## src/rtl/mpu_core_if.sv

```systemverilog
// Board-side bundle for mpu_core: switch/button inputs, LED and seven-segment outputs.
interface mpu_core_if;
  logic [3:0] sw;
  logic [3:0] btn;
  logic [3:0] led;
  logic [6:0] seg12;
  logic [6:0] seg34;
  logic [1:0] seg_en;

  modport master (output sw, btn, input led, seg12, seg34, seg_en);
  modport slave  (input sw, btn, output led, seg12, seg34, seg_en);
endinterface

```

## src/rtl/mpu_core.sv

```systemverilog
// Button-stepped nibble ALU with a 4-entry result file and two multiplexed 7-segment pairs.
// Optional button debounce is enabled by defining DEBOUNCE_EN.
module mpu_core #(
  parameter int unsigned REFRESH_DIV     = 1024,
  parameter int unsigned DEBOUNCE_CYCLES = 16
) (
  input logic        clk,
  input logic        rst_n,
  mpu_core_if.slave  bus
);

  typedef enum logic [2:0] {S_IDLE, S_OP, S_DST, S_A, S_B, S_DONE} state_t;

  localparam int unsigned CW = (REFRESH_DIV > 1) ? $clog2(REFRESH_DIV) : 1;

  state_t      state, state_nx;
  logic [2:0]  sync1, sync2, lvl, lvl_d, pulse;
  logic        ld_op, ld_dst, ld_a, ld_b, do_clear;
  logic [3:0]  op, a, b;
  logic [1:0]  dst;
  logic [7:0]  result, alu_y, a8, b8;
  logic [7:0]  regs [4];
  logic [3:0]  led_c, step_idx, dig12, dig34;
  logic [CW-1:0] ref_cnt;
  logic        seg_sel, sel_nx;
  logic [6:0]  seg12_q, seg34_q;
  logic        unused_ok;

  assign unused_ok = bus.btn[3];

  always_ff @(posedge clk or negedge rst_n) begin
    if (!rst_n) begin
      sync1 <= '0;
      sync2 <= '0;
      lvl_d <= '0;
      pulse <= '0;
    end else begin
      sync1 <= bus.btn[2:0];
      sync2 <= sync1;
      lvl_d <= lvl;
      pulse <= lvl & ~lvl_d;
    end
  end

`ifdef DEBOUNCE_EN
  localparam int unsigned DBW = $clog2(DEBOUNCE_CYCLES + 1);
  logic [DBW-1:0] db_cnt [3];

  // A new level is accepted only after it has persisted for DEBOUNCE_CYCLES cycles.
  always_ff @(posedge clk or negedge rst_n) begin
    if (!rst_n) begin
      lvl <= '0;
      for (int unsigned i = 0; i < 3; i++) db_cnt[i] <= '0;
    end else begin
      for (int unsigned i = 0; i < 3; i++) begin
        if (sync2[i] == lvl[i]) begin
          db_cnt[i] <= '0;
        end else if (db_cnt[i] == DBW'(DEBOUNCE_CYCLES - 1)) begin
          lvl[i]    <= sync2[i];
          db_cnt[i] <= '0;
        end else begin
          db_cnt[i] <= db_cnt[i] + 1'b1;
        end
      end
    end
  end
`else
  localparam int unsigned UNUSED_DB_CYCLES = DEBOUNCE_CYCLES;
  assign lvl = sync2;
`endif

  always_ff @(posedge clk or negedge rst_n) begin
    if (!rst_n) state <= S_IDLE;
    else        state <= state_nx;
  end

  always_comb begin
    state_nx = state;
    ld_op    = 1'b0;
    ld_dst   = 1'b0;
    ld_a     = 1'b0;
    ld_b     = 1'b0;
    do_clear = pulse[2];
    if (pulse[2] || pulse[1]) begin
      state_nx = S_IDLE;
    end else if (pulse[0]) begin
      case (state)
        S_IDLE: state_nx = S_OP;
        S_OP:   begin ld_op  = 1'b1; state_nx = S_DST;  end
        S_DST:  begin ld_dst = 1'b1; state_nx = S_A;    end
        S_A:    begin ld_a   = 1'b1; state_nx = S_B;    end
        S_B:    begin ld_b   = 1'b1; state_nx = S_DONE; end
        default: state_nx = S_IDLE;
      endcase
    end
    case (state)
      S_OP:    begin led_c = 4'b0001; step_idx = 4'd1; end
      S_DST:   begin led_c = 4'b0010; step_idx = 4'd2; end
      S_A:     begin led_c = 4'b0100; step_idx = 4'd3; end
      S_B:     begin led_c = 4'b1000; step_idx = 4'd4; end
      S_DONE:  begin led_c = 4'b1111; step_idx = 4'd0; end
      default: begin led_c = 4'b0000; step_idx = 4'd0; end
    endcase
  end

  assign bus.led = led_c;

  // b is taken straight from sw so the result is ready on the B->DONE edge.
  always_comb begin
    a8 = {4'h0, a};
    b8 = {4'h0, bus.sw};
    case (op)
      4'h0: alu_y = a8 + b8;
      4'h1: alu_y = a8 - b8;
      4'h2: alu_y = a8 * b8;
      4'h3: alu_y = a8 & b8;
      4'h4: alu_y = a8 | b8;
      4'h5: alu_y = a8 ^ b8;
      4'h6: alu_y = a8 << bus.sw[2:0];
      4'h7: alu_y = a8 >> bus.sw[2:0];
      4'h8: alu_y = {4'h0, ~a};
      4'h9: alu_y = (a8 > b8) ? a8 : b8;
      4'hA: alu_y = (a8 < b8) ? a8 : b8;
      4'hB: alu_y = (a8 > b8) ? 8'h01 : ((a8 == b8) ? 8'h00 : 8'hFF);
      default: alu_y = regs[bus.sw[1:0]];
    endcase
  end

  always_ff @(posedge clk or negedge rst_n) begin
    if (!rst_n) begin
      op <= '0; dst <= '0; a <= '0; b <= '0; result <= '0;
      for (int unsigned i = 0; i < 4; i++) regs[i] <= '0;
    end else if (do_clear) begin
      op <= '0; dst <= '0; a <= '0; b <= '0; result <= '0;
      for (int unsigned i = 0; i < 4; i++) regs[i] <= '0;
    end else begin
      if (ld_op)  op  <= bus.sw;
      if (ld_dst) dst <= bus.sw[1:0];
      if (ld_a)   a   <= bus.sw;
      if (ld_b) begin
        b         <= bus.sw;
        result    <= alu_y;
        regs[dst] <= alu_y;
      end
    end
  end

  function automatic logic [6:0] font(input logic [3:0] d);
    case (d)
      4'h0: return 7'h3F; 4'h1: return 7'h06; 4'h2: return 7'h5B; 4'h3: return 7'h4F;
      4'h4: return 7'h66; 4'h5: return 7'h6D; 4'h6: return 7'h7D; 4'h7: return 7'h07;
      4'h8: return 7'h7F; 4'h9: return 7'h6F; 4'hA: return 7'h77; 4'hB: return 7'h7C;
      4'hC: return 7'h39; 4'hD: return 7'h5E; 4'hE: return 7'h79; default: return 7'h71;
    endcase
  endfunction

  // Segments are computed for the select value that will be live after this edge.
  always_comb begin
    sel_nx = seg_sel ^ (ref_cnt == CW'(REFRESH_DIV - 1));
    if (state inside {S_OP, S_DST, S_A, S_B})
      dig12 = sel_nx ? step_idx : bus.sw;
    else
      dig12 = sel_nx ? result[3:0] : result[7:4];
    dig34 = sel_nx ? {2'b00, dst} : op;
  end

  always_ff @(posedge clk or negedge rst_n) begin
    if (!rst_n) begin
      ref_cnt <= '0;
      seg_sel <= 1'b0;
      seg12_q <= 7'h3F;
      seg34_q <= 7'h3F;
    end else begin
      ref_cnt <= (ref_cnt == CW'(REFRESH_DIV - 1)) ? '0 : ref_cnt + 1'b1;
      seg_sel <= sel_nx;
      seg12_q <= font(dig12);
      seg34_q <= font(dig34);
    end
  end

  assign bus.seg12  = seg12_q;
  assign bus.seg34  = seg34_q;
  assign bus.seg_en = {seg_sel, seg_sel};

endmodule

```

## src/flat_wrapper.sv

```systemverilog
// flat-port wrapper written by rule: the top's interface ports become plain ports
module mpu_core_flat 
#(
  parameter int unsigned REFRESH_DIV     = 1024,
  parameter int unsigned DEBOUNCE_CYCLES = 16
)
  (clk, rst_n, bus_sw, bus_btn, bus_led, bus_seg12, bus_seg34, bus_seg_en);
  mpu_core_if bus_i ();
  input logic clk;
  input logic rst_n;
  input wire logic [$bits(bus_i.sw)-1:0] bus_sw;
  input wire logic [$bits(bus_i.btn)-1:0] bus_btn;
  output wire logic [$bits(bus_i.led)-1:0] bus_led;
  output wire logic [$bits(bus_i.seg12)-1:0] bus_seg12;
  output wire logic [$bits(bus_i.seg34)-1:0] bus_seg34;
  output wire logic [$bits(bus_i.seg_en)-1:0] bus_seg_en;
  assign bus_i.sw = bus_sw;
  assign bus_i.btn = bus_btn;
  assign bus_led = bus_i.led;
  assign bus_seg12 = bus_i.seg12;
  assign bus_seg34 = bus_i.seg34;
  assign bus_seg_en = bus_i.seg_en;
  mpu_core #(.REFRESH_DIV(REFRESH_DIV), .DEBOUNCE_CYCLES(DEBOUNCE_CYCLES)) u_core (.clk(clk), .rst_n(rst_n), .bus(bus_i));
endmodule
```

## config.mk

```make
export PLATFORM = asap7
export DESIGN_NAME = mpu_core_flat
export DESIGN_NICKNAME = d
export VERILOG_FILES = /design/src/rtl/mpu_core_if.sv /design/src/rtl/mpu_core.sv /design/src/flat_wrapper.sv
export SDC_FILE = /design/constraint.sdc
export NUM_CORES = 1
export LEC_CHECK = 0
export ABC_AREA = 1
export BUFFER_PORTS_ARGS = -buffer_cell BUFx2_ASAP7_75t_R
export CORE_AREA = 1 1 13.3 13.5
export CORNER = BC
export DETAILED_ROUTE_END_ITERATION = 16
export DIE_AREA = 0 0 14.3 14.5
export PLACE_DENSITY = 0.87
export SETUP_SLACK_MARGIN = 5.0
export SLEW_MARGIN = 25
export SYNTH_ARGS = -nofsm -noshare
export SYNTH_HDL_FRONTEND = slang
export SYNTH_SLANG_ARGS = --single-unit
export TNS_END_PERCENT = 30
```

## constraint.sdc

```tcl
# times in ps, capacitances in fF
create_clock -name clk -period 804 [get_ports clk]
set_clock_uncertainty 5 [all_clocks]
set_input_delay 120.6 -clock clk [delete_from_list [all_inputs] [get_ports clk]]
set_output_delay 120.6 -clock clk [all_outputs]
set_load 5 [all_outputs]
```

## asap7_excerpts/config.mk

```make
# Excerpt of asap7/config.mk
# The design's config.mk overrides what is set with ?=.
export DONT_USE_CELLS          = *x1p*_ASAP7* *xp*_ASAP7*
export DONT_USE_CELLS          += SDF* ICG*
export IO_PLACER_H             ?= M4
export IO_PLACER_V             ?= M5
export MIN_ROUTING_LAYER       ?= M2
export MIN_CLK_ROUTING_LAYER   ?= M4
export MAX_ROUTING_LAYER       ?= M7
```

## asap7_excerpts/tech.lef

```lef
# Excerpt of asap7/lef/asap7_tech_1x_201209.lef
LAYER M2
  TYPE ROUTING ;
  DIRECTION HORIZONTAL ;
  WIDTH 0.018 ;
  PITCH 0.045 0.036 ;
END M2
LAYER M3
  TYPE ROUTING ;
  DIRECTION VERTICAL ;
  PITCH 0.036 ;
  WIDTH 0.018 ;
END M3
LAYER M4
  TYPE ROUTING ;
  DIRECTION HORIZONTAL ;
  PITCH 0.048 ;
  WIDTH 0.024 ;
END M4
LAYER M5
  TYPE ROUTING ;
  DIRECTION VERTICAL ;
  PITCH 0.048 ;
  WIDTH 0.024 ;
END M5
LAYER M6
  TYPE ROUTING ;
  DIRECTION HORIZONTAL ;
  PITCH 0.064 ;
  WIDTH 0.032 ;
END M6
LAYER M7
  TYPE ROUTING ;
  DIRECTION VERTICAL ;
  PITCH 0.064 ;
  WIDTH 0.032 ;
  TYPE ROUTING ;
  DIRECTION VERTICAL ;
END M7
# Excerpt of asap7/lef/asap7sc7p5t_28_R_1x_220121a.lef
SITE asap7sc7p5t
  CLASS CORE ;
  SIZE 0.054 BY 0.270 ;
END asap7sc7p5t
```

## asap7_excerpts/setRC.tcl

```tcl
# Excerpt of asap7/setRC.tcl
# kohm/um and fF/um, for estimates until the routed wires are extracted.
set_layer_rc -layer M2 -resistance 4.62311E-02 -capacitance 1.84542E-01
set_layer_rc -layer M3 -resistance 3.63251E-02 -capacitance 1.53955E-01
set_layer_rc -layer M4 -resistance 2.03083E-02 -capacitance 1.89434E-01
set_layer_rc -layer M5 -resistance 1.93005E-02 -capacitance 1.71593E-01
set_layer_rc -layer M6 -resistance 1.18619E-02 -capacitance 1.76146E-01
set_layer_rc -layer M7 -resistance 1.25311E-02 -capacitance 1.47030E-01
set_wire_rc -signal -resistance 3.23151E-02 -capacitance 1.73323E-01
set_wire_rc -clock -resistance 5.13971E-02 -capacitance 1.44549E-01
```

## asap7_excerpts/cells.lib

```liberty
/* Parts of the Liberty data used for synthesis and timing (excerpt, values as in the source). It
   holds, for a selection of cell families, the type with the most total area after synthesis of run
   1. It also covers part of the worst setup path after layout of run 1. Some of that path's arcs
   have their delay table, in full. Of an arc's conditions, only those that set its delay on the
   path are kept. Units and nominal conditions, the same in each file, are given once. Everything
   else is left out. */
/* asap7/lib/NLDM/asap7sc7p5t_AO_RVT_FF_nldm_211120.lib.gz */
library (asap7sc7p5t_AO_RVT_FF_nldm_211120) {
  delay_model : table_lookup;
  capacitive_load_unit (1,ff);
  leakage_power_unit : "1pW";
  time_unit : "1ps";
  voltage_unit : "1V";
  nom_temperature : 0;
  nom_voltage : 0.77;
  operating_conditions (PVT_0P77V_0C) {
    process : 1;
    temperature : 0;
    voltage : 0.77;
  }
  lu_table_template (delay_template_7x7_x1) {
    variable_1 : input_net_transition;
    variable_2 : total_output_net_capacitance;
  }
  cell (AO21x1_ASAP7_75t_R) {
    area : 0.08748;
    leakage_power () {
      value : 82.0151;
    }
    pin (Y) {
      direction : output;
      function : "(A1 * A2) + (B)";
    }
    pin (A1) {
      direction : input;
      capacitance : 0.620008;
      rise_capacitance : 0.620008;
      fall_capacitance : 0.611597;
    }
    pin (A2) {
      direction : input;
      capacitance : 0.634173;
      rise_capacitance : 0.634173;
      fall_capacitance : 0.634001;
    }
    pin (B) {
      direction : input;
      capacitance : 0.634463;
      rise_capacitance : 0.626818;
      fall_capacitance : 0.634463;
    }
  }
  cell (AOI221x1_ASAP7_75t_R) {
    area : 0.20412;
    pin (Y) {
      direction : output;
      function : "(!A1 * !B1 * !C) + (!A1 * !B2 * !C) + (!A2 * !B1 * !C) + (!A2 * !B2 * !C)";
      timing () {
        related_pin : "B2";
        timing_sense : negative_unate;
        timing_type : combinational;
        when : "(A1 * !A2 * B1 * !C)";
        cell_rise (delay_template_7x7_x1) {
          index_1 ("5, 10, 20, 40, 80, 160, 320");
          index_2 ("0.72, 1.44, 2.88, 5.76, 11.52, 23.04, 46.08");
          values ( \
            "9.91946, 12.6724, 18.1373, 29.0134, 50.7124, 94.0944, 180.863", \
            "11.1408, 13.9264, 19.3774, 30.2737, 51.9856, 95.3481, 182.121", \
            "13.1934, 16.2399, 21.8185, 32.6634, 54.4034, 97.8116, 184.515", \
            "16.0672, 19.7238, 26.0982, 37.548, 59.2754, 102.713, 189.393", \
            "19.9118, 24.6074, 32.3927, 45.8789, 69.0415, 112.424, 198.841", \
            "25.161, 31.0796, 41.1079, 57.8762, 85.389, 131.943, 218.77", \
            "32.4455, 39.9994, 52.6863, 74.0446, 108.615, 163.335, 256.858" \
          );
        }
      }
    }
    pin (A1) {
      direction : input;
      capacitance : 0.975663;
      rise_capacitance : 0.958602;
      fall_capacitance : 0.975663;
    }
    pin (A2) {
      direction : input;
      capacitance : 0.929709;
      rise_capacitance : 0.919729;
      fall_capacitance : 0.929709;
    }
    pin (B1) {
      direction : input;
      capacitance : 0.978058;
      rise_capacitance : 0.962469;
      fall_capacitance : 0.978058;
    }
    pin (B2) {
      direction : input;
      capacitance : 0.937198;
      rise_capacitance : 0.927948;
      fall_capacitance : 0.937198;
    }
    pin (C) {
      direction : input;
      capacitance : 0.953341;
      rise_capacitance : 0.953341;
      fall_capacitance : 0.952166;
    }
  }
}
/* asap7/lib/NLDM/asap7sc7p5t_OA_RVT_FF_nldm_211120.lib.gz */
library (asap7sc7p5t_OA_RVT_FF_nldm_211120) {
  cell (OAI21x1_ASAP7_75t_R) {
    area : 0.11664;
    leakage_power () {
      value : 91.5746;
    }
    pin (Y) {
      direction : output;
      function : "(!A1 * !A2) + (!B)";
    }
    pin (A1) {
      direction : input;
      capacitance : 1.23921;
      rise_capacitance : 1.23921;
      fall_capacitance : 1.22492;
    }
    pin (A2) {
      direction : input;
      capacitance : 1.07892;
      rise_capacitance : 1.07761;
      fall_capacitance : 1.07892;
    }
    pin (B) {
      direction : input;
      capacitance : 1.37889;
      rise_capacitance : 1.37827;
      fall_capacitance : 1.37889;
    }
  }
}
/* asap7/lib/NLDM/asap7sc7p5t_SIMPLE_RVT_FF_nldm_211120.lib.gz */
library (asap7sc7p5t_SIMPLE_RVT_FF_nldm_250407) {
  lu_table_template (delay_template_7x7) {
    variable_1 : input_net_transition;
    variable_2 : total_output_net_capacitance;
  }
  cell (AND4x1_ASAP7_75t_R) {
    area : 0.10206;
    pin (Y) {
      direction : output;
      function : "(A * B * C * D)";
      timing () {
        related_pin : "A";
        timing_sense : positive_unate;
        timing_type : combinational;
        cell_rise (delay_template_7x7) {
          index_1 ("5, 10, 20, 40, 80, 160, 320");
          index_2 ("0.72, 1.44, 2.88, 5.76, 11.52, 23.04, 46.08");
          values ( \
            "19.0343, 21.9196, 26.763, 35.1599, 50.6907, 81.0058, 141.408", \
            "20.1919, 23.0759, 27.9072, 36.3079, 51.8426, 82.1656, 142.56", \
            "22.7831, 25.654, 30.4707, 38.8797, 54.4157, 84.7502, 145.151", \
            "26.5672, 29.4923, 34.4487, 42.9974, 58.6001, 88.9564, 149.341", \
            "32.1184, 34.9977, 39.8546, 48.3928, 64.3509, 94.8272, 155.25", \
            "40.0788, 43.1041, 48.04, 56.4887, 72.2056, 102.867, 163.706", \
            "51.695, 55.0358, 60.1976, 68.893, 84.6204, 115.229, 175.99" \
          );
        }
      }
    }
    pin (A) {
      direction : input;
      capacitance : 0.65759;
      rise_capacitance : 0.656388;
      fall_capacitance : 0.65759;
    }
    pin (B) {
      direction : input;
      capacitance : 0.613859;
      rise_capacitance : 0.613859;
      fall_capacitance : 0.603316;
    }
    pin (C) {
      direction : input;
      capacitance : 0.612111;
      rise_capacitance : 0.612111;
      fall_capacitance : 0.600632;
    }
    pin (D) {
      direction : input;
      capacitance : 0.630056;
      rise_capacitance : 0.630056;
      fall_capacitance : 0.617848;
    }
  }
  cell (NAND2x1_ASAP7_75t_R) {
    area : 0.08748;
    cell_leakage_power : 73.0228;
    leakage_power () {
      value : 73.0228;
    }
    pin (Y) {
      direction : output;
      function : "(!A) + (!B)";
    }
    pin (A) {
      direction : input;
      capacitance : 1.07898;
      rise_capacitance : 1.07898;
      fall_capacitance : 1.04531;
    }
    pin (B) {
      direction : input;
      capacitance : 1.08055;
      rise_capacitance : 1.07894;
      fall_capacitance : 1.08055;
    }
  }
}
/* asap7/lib/NLDM/asap7sc7p5t_SEQ_RVT_FF_nldm_220123.lib */
library (asap7sc7p5t_SEQ_RVT_FF_nldm_220123) {
  cell (DFFASRHQNx1_ASAP7_75t_R) {
    area : 0.37908;
    leakage_power () {
      value : 190.671;
    }
    pin (QN) {
      direction : output;
      function : "IQN";
    }
    pin (CLK) {
      direction : input;
      capacitance : 0.503152;
      rise_capacitance : 0.503152;
      fall_capacitance : 0.502958;
    }
    pin (D) {
      direction : input;
      capacitance : 0.623429;
      rise_capacitance : 0.623429;
      fall_capacitance : 0.620511;
    }
    pin (RESETN) {
      direction : input;
      capacitance : 0.802909;
      rise_capacitance : 0.802909;
      fall_capacitance : 0.800303;
    }
    pin (SETN) {
      direction : input;
      capacitance : 1.16446;
      rise_capacitance : 1.16211;
      fall_capacitance : 1.16446;
    }
    ff (IQN,IQNN) {
      clear : "!SETN";
      clocked_on : "CLK";
      next_state : "!D";
      preset : "!RESETN";
    }
  }
}
```

# --- After elaboration in Yosys (flattened, before gate mapping) ---
# Memory sizes are Yosys's and may differ from the RTL's. A register that Yosys moved wholly into a read port is not among the register bits.
# Index checks and enable logic that the tools add are counted.
classes:
  addsub: 3
  order_cmp: 5
  n_bitwise: 9
  mul: 1
  mux: 43
  eq_ne: 18
  n_reduce_logical: 12
  shifts: 2
op_table:
  columns: ["op", "count"]
  rows:
  - ["$pmux 8 s12", 1]
  - ["$mux 32", 2]
  - ["$mux 8", 7]
  - ["$mux 4", 10]
  - ["$bwmux 32", 1]
  - ["$pmux 4 s5", 1]
  - ["$bmux 8 s2", 1]
  - ["$demux 8 s2", 1]
  - ["$eq 4x3->1 const B", 4]
  - ["$eq 4x4->1 const B", 4]
  - ["$pmux 3 s5", 1]
  - ["$mux 1", 12]
  - ["$pmux 3 s4", 1]
  - ["$add 10x1->10 const B", 1]
  - ["$eq 10x10->1 const B", 1]
  - ["$mux 10", 1]
  - ["$reduce_bool 2->1", 5]
  - ["$eq 4x2->1 const B", 2]
  - ["$mul 4x4->8", 1]
  - ["$shl 4x3->8", 1]
  - ["$shr 4x3->8", 1]
  - ["$eq 3x2->1 const B", 2]
  - ["$eq 3x3->1 const B", 2]
  - ["$ge 3x3->1 const B", 2]
  - ["other kinds (24)", 28]
word_totals:
  elab_cells: 110
  output_inout_bits: 20
  n_memories: 2
  ff_bits: 76
  mem_bits_ro: 224
mem_list:
  columns: ["name", "words", "word_bits", "read_ports", "rd_clocked_by_memory_dff", "wr", "line", "rtl"]
  rows:
  - ["(name not given)", 16, 7, 1, 1, 0, "mpu_core.sv:149", "case (d)"]
  - ["(name not given)", 16, 7, 1, 1, 0, "mpu_core.sv:149", null]

# --- Depth between registers and ports, before layout ---
# Gate-level depths: netlist of run 1.
depth:
  word_depth: 8
  depth_mapped: 15
  depth_no_buf: 14

# --- Worst setup path after synthesis of run 1 ---
# Ideal clock, no wire load.
synth_timing:
  path_type: "input -> register"
  start: "input port bus_sw[1]"
  end: "register u_core.regs[6] (netlist bit)"
  cell_stages: 14
  path_slack_ps: 370.0
  arrival_time_ps: 413.6
  cell_sequence: "BUFx2 > INVx1 > BUFx2 > NOR2x1 > FAx1 > INVx1 > AND2x2 > FAx1 > INVx1 > AOI21x1 > XOR2x2 > OAI21x1 > NAND2x1 > OAI21x1"
synth_between:
  elab_chain_cells: 8
synth_rtl:
  columns: ["element", "line", "rtl"]
  rows:
  - ["start: declaration", "flat_wrapper.sv:11", "input wire logic [$bits(bus_i.sw)-1:0] bus_sw;"]
  - ["branches (longest 4 deep; another with $mul 4x4->8)", null, null]
  - ["$pmux 8 s12 (*)", "mpu_core.sv:112", "case (op)"]
  - ["$bwmux 32 (*)", "mpu_core.sv:143", "regs[dst] <= alu_y;"]
  - ["$mux 32 (*)", "mpu_core.sv:140", "if (ld_b) begin"]
  - ["$mux 32 (*)", "mpu_core.sv:133", "end else if (do_clear) begin"]
  - ["end signal: indexed assignment", "mpu_core.sv:143", null]
  - ["end: declaration", "mpu_core.sv:22", "logic [7:0] regs [4];"]
# Every way passes the cells marked *. The select of a mux whose other input is x is not followed.
# A chain may end at the register's enable or synchronous reset.

# --- Final worst setup path of run 1 ---
layout_timing:
  start: "input port bus_sw[1]"
  end: "register u_core.regs[18] (netlist bit)"
# Same word-level chain as after synthesis.

# --- Cells and area after synthesis of run 1, for the excerpt's cell types ---
synth_cells_by_type:
  columns: ["cell", "count", "area_um2"]
  rows:
  - ["DFFASRHQNx1", 90, 34.117]
  - ["OAI21x1", 69, 8.048]
  - ["AO21x1", 73, 6.386]
  - ["NAND2x1", 60, 5.249]
  - ["AND4x1", 2, 0.204]
  - ["AOI221x1", 1, 0.204]
  - ["other types (33)", 421, 39.614]
  - ["all cells", 716, 93.822]

# --- Worst setup path after layout of run 1, arc by arc ---
# Extracted parasitics: loads include the wires, and delays are computed at the effective capacitance, not at the whole load.
layout_path_start:
  path_type: "input -> register"
  input_arrival_ps: 120.6
layout_path_arcs:
  columns: ["cell", "pins", "edges", "input_wire_delay_ps", "in_slew_ps", "fanout", "output_load_fF", "arc_delay_ps", "t_out_ps"]
  rows:
  - ["BUFx2", "A to Y", "rise to rise", 0.0, 0.1, 20, 21.60, 36.4, 157.0]
  - ["INVx1", "A to Y", "rise to fall", 5.9, 74.0, 25, 26.59, 82.9, 245.8]
  - ["NAND2x1", "B to Y", "fall to rise", 6.4, 150.0, 2, 2.49, 37.9, 290.2]
  - ["NAND2x1", "B to Y", "rise to fall", 0.3, 44.2, 1, 0.74, 9.2, 299.7]
  - ["AND3x1", "A to Y", "fall to fall", 0.1, 12.7, 2, 2.31, 16.5, 316.2]
  - ["OR3x1", "A to Y", "fall to fall", 0.1, 14.6, 1, 1.79, 24.1, 340.4]
  - ["FAx1", "CI to CON", "fall to rise", 0.1, 14.2, 6, 5.56, 41.2, 381.8]
  - ["INVx1", "A to Y", "rise to fall", 0.8, 83.1, 4, 4.03, 28.8, 411.4]
  - ["NAND2x1", "A to Y", "fall to rise", 0.4, 39.3, 1, 0.71, 16.3, 428.1]
  - ["INVx1", "A to Y", "rise to fall", 0.0, 16.6, 2, 2.31, 11.7, 439.8]
  - ["AOI221x1", "B2 to Y", "fall to rise", 0.1, 15.5, 1, 0.81, 12.6, 452.5]
  - ["AND4x1", "A to Y", "rise to rise", 0.1, 20.4, 1, 0.92, 23.6, 476.2]
  - ["AND3x1", "A to Y", "rise to rise", 0.1, 11.6, 1, 1.12, 19.1, 495.4]
  - ["AO21x1", "A1 to Y", "rise to rise", 0.2, 11.5, 5, 7.54, 31.4, 527.0]
  - ["OAI21x1", "A2 to Y", "rise to fall", 1.4, 49.8, 1, 0.89, 11.2, 539.6]
layout_capture:
  arrival_time_ps: 539.7
  required_ps: 843.1
  path_slack_ps: 303.4

==> impl_metrics.env, run 1 <==
export IMPL_r2r_start="u_core.a[2]"
export IMPL_dr_total_vias=6666
export IMPL_final_setup_viol_count=0
export IMPL_finalMaxSlewViolations=0
export IMPL_endpoint_kind="flip-flop"
export IMPL_grt_pass1_vias=6205
export IMPL_synth_area_leaders="DFFASRHQNx1, OAI21x1, AO21x1, NAND2x1, NOR2x1"
export IMPL_ir_worst_vdd_uv=1290
export IMPL_initial_core_util=0.616
export IMPL_synth_simple_area_share=0.245
export IMPL_synth_top_cell_area_share=0.364
export IMPL_crit_path_start="bus_sw[1]"
export IMPL_yosysUniqueCellTypes=39
export IMPL_maxCapViolations=0
export IMPL_clkTransAtPathRegs_ps=24
export IMPL_worstSetupPathType="primary input to flip-flop"
export IMPL_fin_util=0.679
export IMPL_fmax_ghz=2.00
export IMPL_netlist_instances=716
export IMPL_grt_ovfl_total=0
export IMPL_synth_compound_area_frac=0.267
export IMPL_period_needed_ps=501
export IMPL_cp_slowest_cell="INVx1"
export IMPL_nNetsFinal=839
export IMPL_status="finished, final reports clean"
export IMPL_diodes=0
export IMPL_first_pass_iters=4
export IMPL_regArea_um2=34.1
export IMPL_placed_cell_area_um2=101
export IMPL_drive_gt1_frac=0.194
export IMPL_place_hpwl_um=1390
export IMPL_syn_avg_cell_area_um2=0.131
export IMPL_crit_required_ps=843
export IMPL_yosysTopAreaCell="DFFASRHQNx1"
export IMPL_multi_input_area_um2=53.0
export IMPL_hp_start="u_core.lvl[0]"
export IMPL_postCtsSetupRepairBufs=0
export IMPL_max_slew_margin=0.455
export IMPL_row_count=46
export IMPL_grt_setup_unrepaired="false"
export IMPL_area_delta_synth_final_pct=10.1
export IMPL_cts_tree="done"
export IMPL_yosysWarnings=1
export IMPL_cts_hold_buf=0
export IMPL_synthFlopType="DFFASRHQNx1"
export IMPL_cp_buffers_inverters=4
export IMPL_gp_congestion=0.555
export IMPL_synth_seq_cells=90
export IMPL_viasPerCell=7.26
export IMPL_die_area_um2=207
export IMPL_critPathTopFamily="buffers and inverters"
export IMPL_ys_seq_area_frac=0.364
export IMPL_cp_arrival_ps=540
export IMPL_cp_max_fo=25
export IMPL_max_clock_path_buffers=2
export IMPL_clock_latency_ps=52
export IMPL_synth_fa_ha_area_frac=0.0188
export IMPL_final_area_um2=103
export IMPL_numPortBuffers=28
export IMPL_finalHoldViolations=0
export IMPL_startpoint_type="primary input"
export IMPL_async_flop_share=1.00
export IMPL_leakage_nw=54.5
export IMPL_dpl_cell_count=902
export IMPL_die_width_um=14.3
export IMPL_netlist_area_um2=93.8
export IMPL_synth_common_cells="INVx1, DFFASRHQNx1, AO21x1"
export IMPL_design_core_area_um2=152
export IMPL_wirelength_um=1820
export IMPL_grt_pass1_wl_um=3010
export IMPL_synth_comb_area_leader="compound AO/OA/AOI/OAI gates"
export IMPL_ant_nets=0
export IMPL_io_pins=30
export IMPL_cts_htree_levels=3
export IMPL_numClockSinks=90
export IMPL_drt_iter0_markers=246
export IMPL_synth_xor_area_frac=0.0342
export IMPL_grt_start_max_net_pins=49
export IMPL_grtUsageTotal=0.111
export IMPL_post_cts_resized=0
export IMPL_fill_cells=735
export IMPL_layout_cells_non_filler=918
export IMPL_cts_root_buf="BUFx4"
export IMPL_period_share=0.623
export IMPL_p_per_area_nw_per_um2=3400
export IMPL_hp_class="flip-flop to flip-flop"
export IMPL_path_cells="BUFx2 -> INVx1 -> NAND2x1 -> NAND2x1 -> AND3x1 -> OR3x1 -> FAx1 -> INVx1 -> NAND2x1 -> INVx1 -> AOI221x1 -> AND4x1 -> AND3x1 -> AO21x1 -> OAI21x1"
export IMPL_fp_dieH_um=14.5
export IMPL_cts_buffers=9
export IMPL_drc_errors=0
export IMPL_worst_pin_slew_ps=174
export IMPL_setup_tns_ps=0
export IMPL_crit_path_max_incr_delay_ps=83
export IMPL_synth_most_common_cell="INVx1"
export IMPL_wl_per_cell_um=1.98
layer usage:
metal	routed length [µm]	GRT usage
M4	209	0.0181
M3	994	0.247
M7	0	0
M5	29	0.0225
M6	0	0
M2	588	0.247
placed cells by master (no fill, tap or decap), drive strengths merged:
master	n
XOR2	19
NAND2	63
OA211	6
FA	8
AND5	1
BUF	38
OA21	17
AOI221	1
NOR3	5
AO32	5
OR2	17
MAJ	1
OR3	2
AO221	6
OR5	3
OAI22	12
NAND3	9
OR4	1
TIEHI	90
AND3	33
AO22	2
AND4	2
DFFASRHQN	90
AND2	34
XNOR2	1
AOI22	4
AOI21	34
NOR2	65
CKINVDC	4
AO21	73
OAI21	69
INV	111
final timing paths:
| kind | end | slack, ps | depth (start not counted) |
|---|---|---|---|
| setup / recovery | u_core.regs[18] | 303 | 15 |
| hold / removal | u_core.lvl_d[0] | 26 | 1 |
| setup reg to reg | u_core.regs[14] | 388 | 13 |
| hold reg to reg | u_core.lvl_d[0] | 26 | 1 |
| max in group asynchronous | u_core.bus.seg12[2] | 590 | 2 |
| min in group asynchronous | u_core.bus.seg12[6] | 94 | 1 |
registers in the layout, indices dropped and copies added (netlist names), 3 cells and up:
register / flops
u_core.pulse: 3
u_core.regs: 32
u_core.ref_cnt: 10
u_core.state: 3
u_core.sync1: 3
u_core.op: 4
u_core.lvl: 3
u_core.result: 8
u_core.a: 4
u_core.lvl_d: 3
u_core.bus.seg34: 7
u_core.bus.seg12: 7
stage by stage:
| stage | setup slack, ps | total power, mW | hold WS, ps |
|---|---|---|---|
| 3_3_place_gp | 270 | 0.243 | 26.0 |
| 5_1_grt | 292 | 0.362 | 25.5 |
| 3_5_place_dp | 261 | 0.245 | 26.6 |
| 4_1_cts | 313 | 0.351 | 26.0 |
| 2_1_floorplan | 370 | 0.226 | 25.8 |
| 6_report | 303 | 0.351 | 25.9 |
worst register-to-register path, stage by stage, from the launching register on:
cell	delay [ps]
DFFASRHQNx1	75
INVx1	40
NAND2x1	33
INVx1	20
FAx1	33
INVx1	14
AND2x2	20
FAx1	59
INVx1	22
AOI21x1	12
XOR2x2	22
OAI21x1	11
NAND2x1	23
OAI21x1	14
final cells by class:
class | count | share of cell area
Clock inverter | 7 | 0.0159
Sequential cell | 90 | 0.330
Multi-Input combinational cell | 493 | 0.513
Timing Repair Buffer | 29 | 0.0206
Tap cell | 92 | 0.0260
Tie cell | 90 | 0.0381
Inverter | 108 | 0.0469
Clock buffer | 9 | 0.00889
power by group:
part | leakage (nW) | total [mW] | internal, mW | switching (mW)
Sequential | 9.72 | 0.129 | 0.122 | 0.00720
Combinational | 43.4 | 0.113 | 0.0384 | 0.0746
Clock | 1.44 | 0.109 | 0.0368 | 0.0720
cells by family (layout without fill, tap and decap cells):
family,count (synthesis),count (layout)
adders and majority gates,9,9
AOI/OAI and AO/OA,229,229
xor gates and xnor gates,20,20
other,1,90
and+or+nand+nor,235,235
DFF,90,90
buffers and inverters,132,153
No activity file was read; power rests on OpenSTA's default activity.
==> inputs of run 2 (changes only) <==
ABC_AREA = 0   (was 1)
CORE_AREA = 1 1 13.5 13.7   (was 1 1 13.3 13.5)
DIE_AREA = 0 0 14.5 14.7   (was 0 0 14.3 14.5)
PLACE_DENSITY = 0.86   (was 0.87)
clock period = 474 ps   (was 804 ps; I/O delays follow)
==> run 2 against run 1 <==
Wire length grew 10%. Hold slack lost 15 ps. Final cell count grew 1.1%. Core utilization shrank 0.56 points. Sequential power grew 69%. Via count grew 13%. First-iteration DRC count shrank 23%. Global-route usage grew 0.51 points.
==> impl_metrics.env, run 2 <==
export IMPL_max_clock_path_buffers=2
export IMPL_pre_cts_slack_ps=40.2
export IMPL_postCtsSetupRepairBufs=0
export IMPL_synth_top_cell_area_share=0.354
export IMPL_dpl_cell_count=912
export IMPL_period_needed_ps=402
export IMPL_crit_path_max_incr_delay_ps=60
export IMPL_cts_hold_buf=0
export IMPL_setup_tns_ps=0
export IMPL_ys_seq_area_frac=0.354
export IMPL_clock_latency_ps=51
export IMPL_final_area_um2=104
export IMPL_yosysUniqueCellTypes=43
export IMPL_drt_iter0_markers=190
export IMPL_grt_setup_unrepaired="false"
export IMPL_finalMaxSlewViolations=0
export IMPL_ir_worst_vdd_uv=2810
export IMPL_wl_per_cell_um=2.16
export IMPL_path_cells="INVx1 -> AND2x2 -> FAx1 -> AO211x2 -> INVx1 -> FAx1 -> AO21x1 -> NOR2x1 -> AO32x1 -> AO221x1 -> OA21x2 -> OA21x2 -> AO21x1"
export IMPL_grt_start_max_net_pins=62
export IMPL_gp_congestion=0.606
export IMPL_synth_common_cells="DFFASRHQNx1, INVx1, AND2x2"
export IMPL_endpoint_kind="flip-flop"
export IMPL_startpoint_type="flip-flop"
export IMPL_numPortBuffers=28
export IMPL_viasPerCell=8.14
export IMPL_grtUsageTotal=0.116
export IMPL_p_per_area_nw_per_um2=5700
export IMPL_wirelength_um=2010
export IMPL_netlist_area_um2=96.4
export IMPL_fp_dieH_um=14.7
export IMPL_place_hpwl_um=1430
export IMPL_clkTransAtPathRegs_ps=23
export IMPL_grt_ovfl_total=0
export IMPL_ant_nets=0
export IMPL_cp_arrival_ps=443
export IMPL_design_power_total_mw=0.594
export IMPL_fmax_ghz=2.49
export IMPL_fin_util=0.673
export IMPL_setup_slack_ps=71.8
export IMPL_max_slew_margin=0.506
export IMPL_grt_pass1_wl_um=3220
export IMPL_worst_pin_slew_ps=158
export IMPL_placed_cell_area_um2=102
export IMPL_grt_pass1_vias=6585
export IMPL_cp_slowest_cell="FAx1"
export IMPL_drc_errors=0
export IMPL_die_width_um=14.5
export IMPL_cts_htree_levels=3
export IMPL_initial_core_util=0.622
export IMPL_hold_slack_ps=11.1
export IMPL_finalHoldViolations=0
export IMPL_design_core_area_um2=155
export IMPL_first_pass_iters=4
export IMPL_yosysTopAreaCell="DFFASRHQNx1"
export IMPL_layout_common_cells="INVx1, DFFASRHQNx1, TIEHIx1, AND2x2, AO21x1"
export IMPL_worstSetupPathType="flip-flop to flip-flop"
export IMPL_layout_cells_non_filler=928
export IMPL_synth_seq_cells=90
export IMPL_regMostFlops="u_core.regs"
export IMPL_leakage_nw=59.4
export IMPL_nNetsFinal=849
export IMPL_synthFlopType="DFFASRHQNx1"
export IMPL_syn_avg_cell_area_um2=0.129
export IMPL_cts_tree="done"
export IMPL_cts_root_buf="BUFx4"
export IMPL_row_count=46
export IMPL_synth_area_leaders="DFFASRHQNx1, OA211x2, AND2x2, AO21x1, NAND2x1"
export IMPL_crit_required_ps=515
export IMPL_cp_buffers_inverters=2
export IMPL_largest_register_ffs=32
export IMPL_cp_max_fo=6
export IMPL_final_setup_viol_count=0
export IMPL_reg_top3="u_core.regs: 32 flops, u_core.ref_cnt: 10 flops, u_core.result: 8 flops"
export IMPL_post_cts_resized=0
export IMPL_cts_buffers=9
export IMPL_io_pins=30
export IMPL_async_flop_share=1.00
export IMPL_drive_gt1_frac=0.312
export IMPL_diodes=0
export IMPL_maxCapViolations=0
export IMPL_hp_class="primary input to flip-flop"
export IMPL_critPathTopFamily="compound AO/OA/AOI/OAI gates"
export IMPL_area_delta_synth_final_pct=8.19
export IMPL_yosysWarnings=1
export IMPL_dr_total_vias=7553
export IMPL_status="finished, final reports clean"
export IMPL_netlist_instances=745
export IMPL_period_share=0.849
export IMPL_die_area_um2=213
export IMPL_numClockSinks=90
run 2: changes by cell type after synthesis, moves of 23 or more:
cell / before / now
OAI21x1: 69 / 17
OA211x2: 6 / 52
NOR2x1: 58 / 13
AND2x2: 32 / 63
BUFx2: 21 / 52
OR3x1: 2 / 29
AOI21x1: 34 / 11
run 2: metal layers:
| layer | up-vias | GRT usage | routed length [µm] | share of wire |
|---|---|---|---|---|
| M1 | 2690 | - | - | - |
| M2 | 4052 | 0.264 | 600 | 0.30 |
| M3 | 740 | 0.242 | 1040 | 0.52 |
| M4 | 69 | 0.0320 | 316 | 0.16 |
| M5 | 2 | 0.0262 | 52 | 0.026 |
| M6 | 0 | 0 | 0 | 0 |
| M7 | - | 0 | 0 | 0 |
run 2: final cells by class:
cell class | instances | area (µm²)
Clock inverter | 6 | 1.24
Fill cell | 768 | 50.7
Inverter | 92 | 4.08
Tie cell | 90 | 3.94
Timing Repair Buffer | 43 | 3.35
Sequential cell | 90 | 34.1
Tap cell | 92 | 2.68
Multi-Input combinational cell | 505 | 53.7
Clock buffer | 10 | 1.09
run 2: worst paths after layout:
path                                        to            start  depth (start not counted)  slack [ps]
min in group asynchronous         u_core.op[2]            rst_n                          1          26
setup reg to reg               u_core.regs[30]      u_core.a[1]                         13          72
max in group asynchronous  u_core.bus.seg34[3]            rst_n                          2         315
setup / recovery               u_core.regs[30]      u_core.a[1]                         13          72
hold / removal                 u_core.sync1[0]       bus_btn[0]                          1          11
hold reg to reg                  u_core.lvl[2]  u_core.sync1[2]                          1          23
run 2: cell families (layout without fill, tap and decap cells):
family                     after synthesis  count (layout)  synth area share
other                                    1              90          0.000454
adders and majority gates               13              13            0.0238
DFF                                     90              90             0.354
AOI/OAI and AO/OA                      222             222             0.260
buffers and inverters                  149             151            0.0878
xor gates and xnor gates                20              20            0.0333
and+or+nand+nor                        250             250             0.241
run 2: worst reg2reg max path: cells and delay by family (launching register included):
kind            cells  stage delay (ps)
simple gates        2               31
fa+ha+maj           2              110
buf+inv             2               36
compound gates      7              171
flops               1               45
run 2: where the power goes:
part	internal (mW)	switching (mW)	leakage, nW
combinational	0.0809	0.115	48.4
clock	0.0666	0.113	1.37
sequential	0.205	0.0136	9.65
==> inputs of run 3 (changes only) <==
CORE_AREA = 1 1 14.2 14.4   (was 1 1 13.5 13.7)
DIE_AREA = 0 0 15.2 15.4   (was 0 0 14.5 14.7)
PLACE_DENSITY = 0.82   (was 0.86)
clock period = 355 ps   (was 474 ps; I/O delays follow)
==> run 3 against run 2 <==
Die area is 9.8% higher. Global-route usage shrank 1.5 points. Register-to-register slack worse by 64 ps. Maximum frequency grew 16%. Non-clock buffer count up 30. Clock power rose by 33%. Combinational power increased by 38%. First-iteration DRC count up 64%. Sequential cell count unchanged. Final cell count is 3.8% higher. Critical path type unchanged.
==> impl_metrics.env, run 3 (synthesized netlist as in run 2, its figures left out) <==
export IMPL_period_share=0.978
export IMPL_grt_ovfl_total=0
export IMPL_wirelength_um=1930
export IMPL_hp_class="primary input to flip-flop"
export IMPL_finalHoldViolations=0
export IMPL_fmax_ghz=2.88
export IMPL_row_count=49
export IMPL_design_power_total_mw=0.799
export IMPL_grt_start_max_net_pins=55
export IMPL_pre_cts_slack_ps=-14.7
export IMPL_layout_common_cells="DFFASRHQNx1, TIEHIx1, INVx1, AND2x2, AO21x1"
export IMPL_io_pins=30
export IMPL_cts_tree="done"
export IMPL_largest_register_ffs=32
export IMPL_period_needed_ps=347
export IMPL_final_area_um2=107
export IMPL_numPortBuffers=28
export IMPL_startpoint_type="flip-flop"
export IMPL_regMostFlops="u_core.regs"
export IMPL_dr_total_vias=7417
export IMPL_min_to="u_core.sync1[2]"
export IMPL_reg_top3="u_core.regs: 32 flops, u_core.ref_cnt: 10 flops, u_core.result: 8 flops"
export IMPL_p_per_area_nw_per_um2=7470
export IMPL_r2r_cells=13
export IMPL_max_slew_margin=0.455
export IMPL_nNetsFinal=879
export IMPL_initial_core_util=0.555
export IMPL_hp_start="bus_btn[2]"
export IMPL_ant_nets=0
export IMPL_grt_pass1_wl_um=3100
export IMPL_drc_errors=0
export IMPL_ir_worst_vdd_uv=3100
export IMPL_r2r_start="u_core.a[2]"
export IMPL_setup_slack_ps=7.81
export IMPL_diodes=0
export IMPL_maxCapViolations=0
export IMPL_place_hpwl_um=1400
export IMPL_numClockSinks=90
export IMPL_cp_max_fo=5
export IMPL_area_delta_synth_final_pct=10.9
export IMPL_max_clock_path_buffers=2
export IMPL_cts_buffers=9
export IMPL_first_pass_iters=4
export IMPL_cts_htree_levels=3
export IMPL_grt_setup_unrepaired="true"
export IMPL_clock_latency_ps=49
export IMPL_worstSetupPathType="flip-flop to flip-flop"
export IMPL_viasPerCell=7.70
export IMPL_r2r_setup_slack_ps=8
export IMPL_die_width_um=15.2
export IMPL_final_setup_viol_count=0
export IMPL_cts_root_buf="BUFx4"
export IMPL_finalMaxSlewViolations=0
export IMPL_endpoint_kind="flip-flop"
export IMPL_worst_pin_slew_ps=174
export IMPL_grtUsageTotal=0.101
export IMPL_layout_cells_non_filler=963
export IMPL_cp_arrival_ps=377
export IMPL_design_core_area_um2=174
export IMPL_die_area_um2=234
export IMPL_drt_iter0_markers=312
export IMPL_status="finished, final reports clean"
export IMPL_fp_dieH_um=15.4
export IMPL_clkTransAtPathRegs_ps=19
export IMPL_dpl_cell_count=940
export IMPL_r2r_end="u_core.regs[6]"
export IMPL_grt_pass1_vias=6222
export IMPL_placed_cell_area_um2=104
export IMPL_fill_cells=914
export IMPL_gp_congestion=0.568
export IMPL_fin_util=0.616
export IMPL_wl_per_cell_um=2.00
export IMPL_min_path_cells=2
export IMPL_leakage_nw=63.2
export IMPL_crit_required_ps=385
export IMPL_drive_gt1_frac=0.339
run 3: cell types whose count changed in the layout (fill, tap and decap cells not counted), moves of 2 or more:
cell / change
INVx2: +2
INVx1: -3
AND2x4: +3
BUFx6f: +3
BUFx12: +2
BUFx2: +5
CKINVDCx5p33: -2
BUFx3: +24
AND2x2: -3
run 3: layer usage:
layer	part of all wire	up-vias	wire length (µm)	GRT usage
M1	-	2750	-	-
M2	0.33	4051	636	0.242
M3	0.52	573	1000	0.206
M4	0.14	43	263	0.0295
M5	0.014	0	27	0.0139
M6	0	0	0	0
M7	0	-	0	0
run 3: repair_timing:
action | in CTS | in global routing
setup buffers | 1 | 4
gates resized for setup | 0 | 1
endpoints found under the hold margin | 3 | 0
gates cloned | 0 | 0
pin swaps | 1 | 8
setup endpoints to repair | 6 | 7
hold buffers | 3 | 0
run 3: final cells by class:
| cell class | instances | area (µm²) | area share |
|---|---|---|---|
| Clock buffer | 14 | 1.71 | 0.0160 |
| Clock inverter | 1 | 0.0729 | 0.000682 |
| Inverter | 92 | 4.16 | 0.0389 |
| Multi-Input combinational cell | 505 | 53.9 | 0.505 |
| Sequential cell | 90 | 34.1 | 0.319 |
| Tap cell | 98 | 2.86 | 0.0267 |
| Tie cell | 90 | 3.94 | 0.0368 |
| Timing Repair Buffer | 73 | 6.11 | 0.0572 |
run 3: worst max-delay path: stages, from the launching register on:
cell and delay (ps):
DFFASRHQNx1 52, INVx4 11, AND2x4 15, FAx1 42
AO211x2 26, INVx2 9, FAx1 42, AO21x1 26
NOR2x1 10, AO32x1 19, AO221x1 20, OA21x2 19
OA21x2 20, AO21x1 15
run 3: worst max path at each step:
stage	from	end	slack (ps)
2_1_floorplan	u_core.a[2]	u_core.result[6]	-32
3_3_place_gp	bus_sw[3]	u_core.regs[30]	-12
3_5_place_dp	bus_sw[3]	u_core.result[6]	-15
4_1_cts	u_core.a[2]	u_core.result[6]	5
5_1_grt	u_core.a[2]	u_core.regs[6]	0.7
6_report	u_core.a[2]	u_core.regs[6]	8
run 3: metrics by stage:
step	hold WS (ps)	setup TNS (ps)
after floorplan	22.5	-164
after global placement	25.9	-61.9
after detailed placement	26.1	-75.1
after CTS	7.21	0
after global routing	4.50	0
final	8.83	0
run 3: report_power, final:
part / total, mW / internal [mW] / switching, mW / leakage (nW)
Clock: 0.240 / 0.120 / 0.121 / 1.43
Sequential: 0.288 / 0.274 / 0.0143 / 9.65
Combinational: 0.270 / 0.114 / 0.157 / 52.1
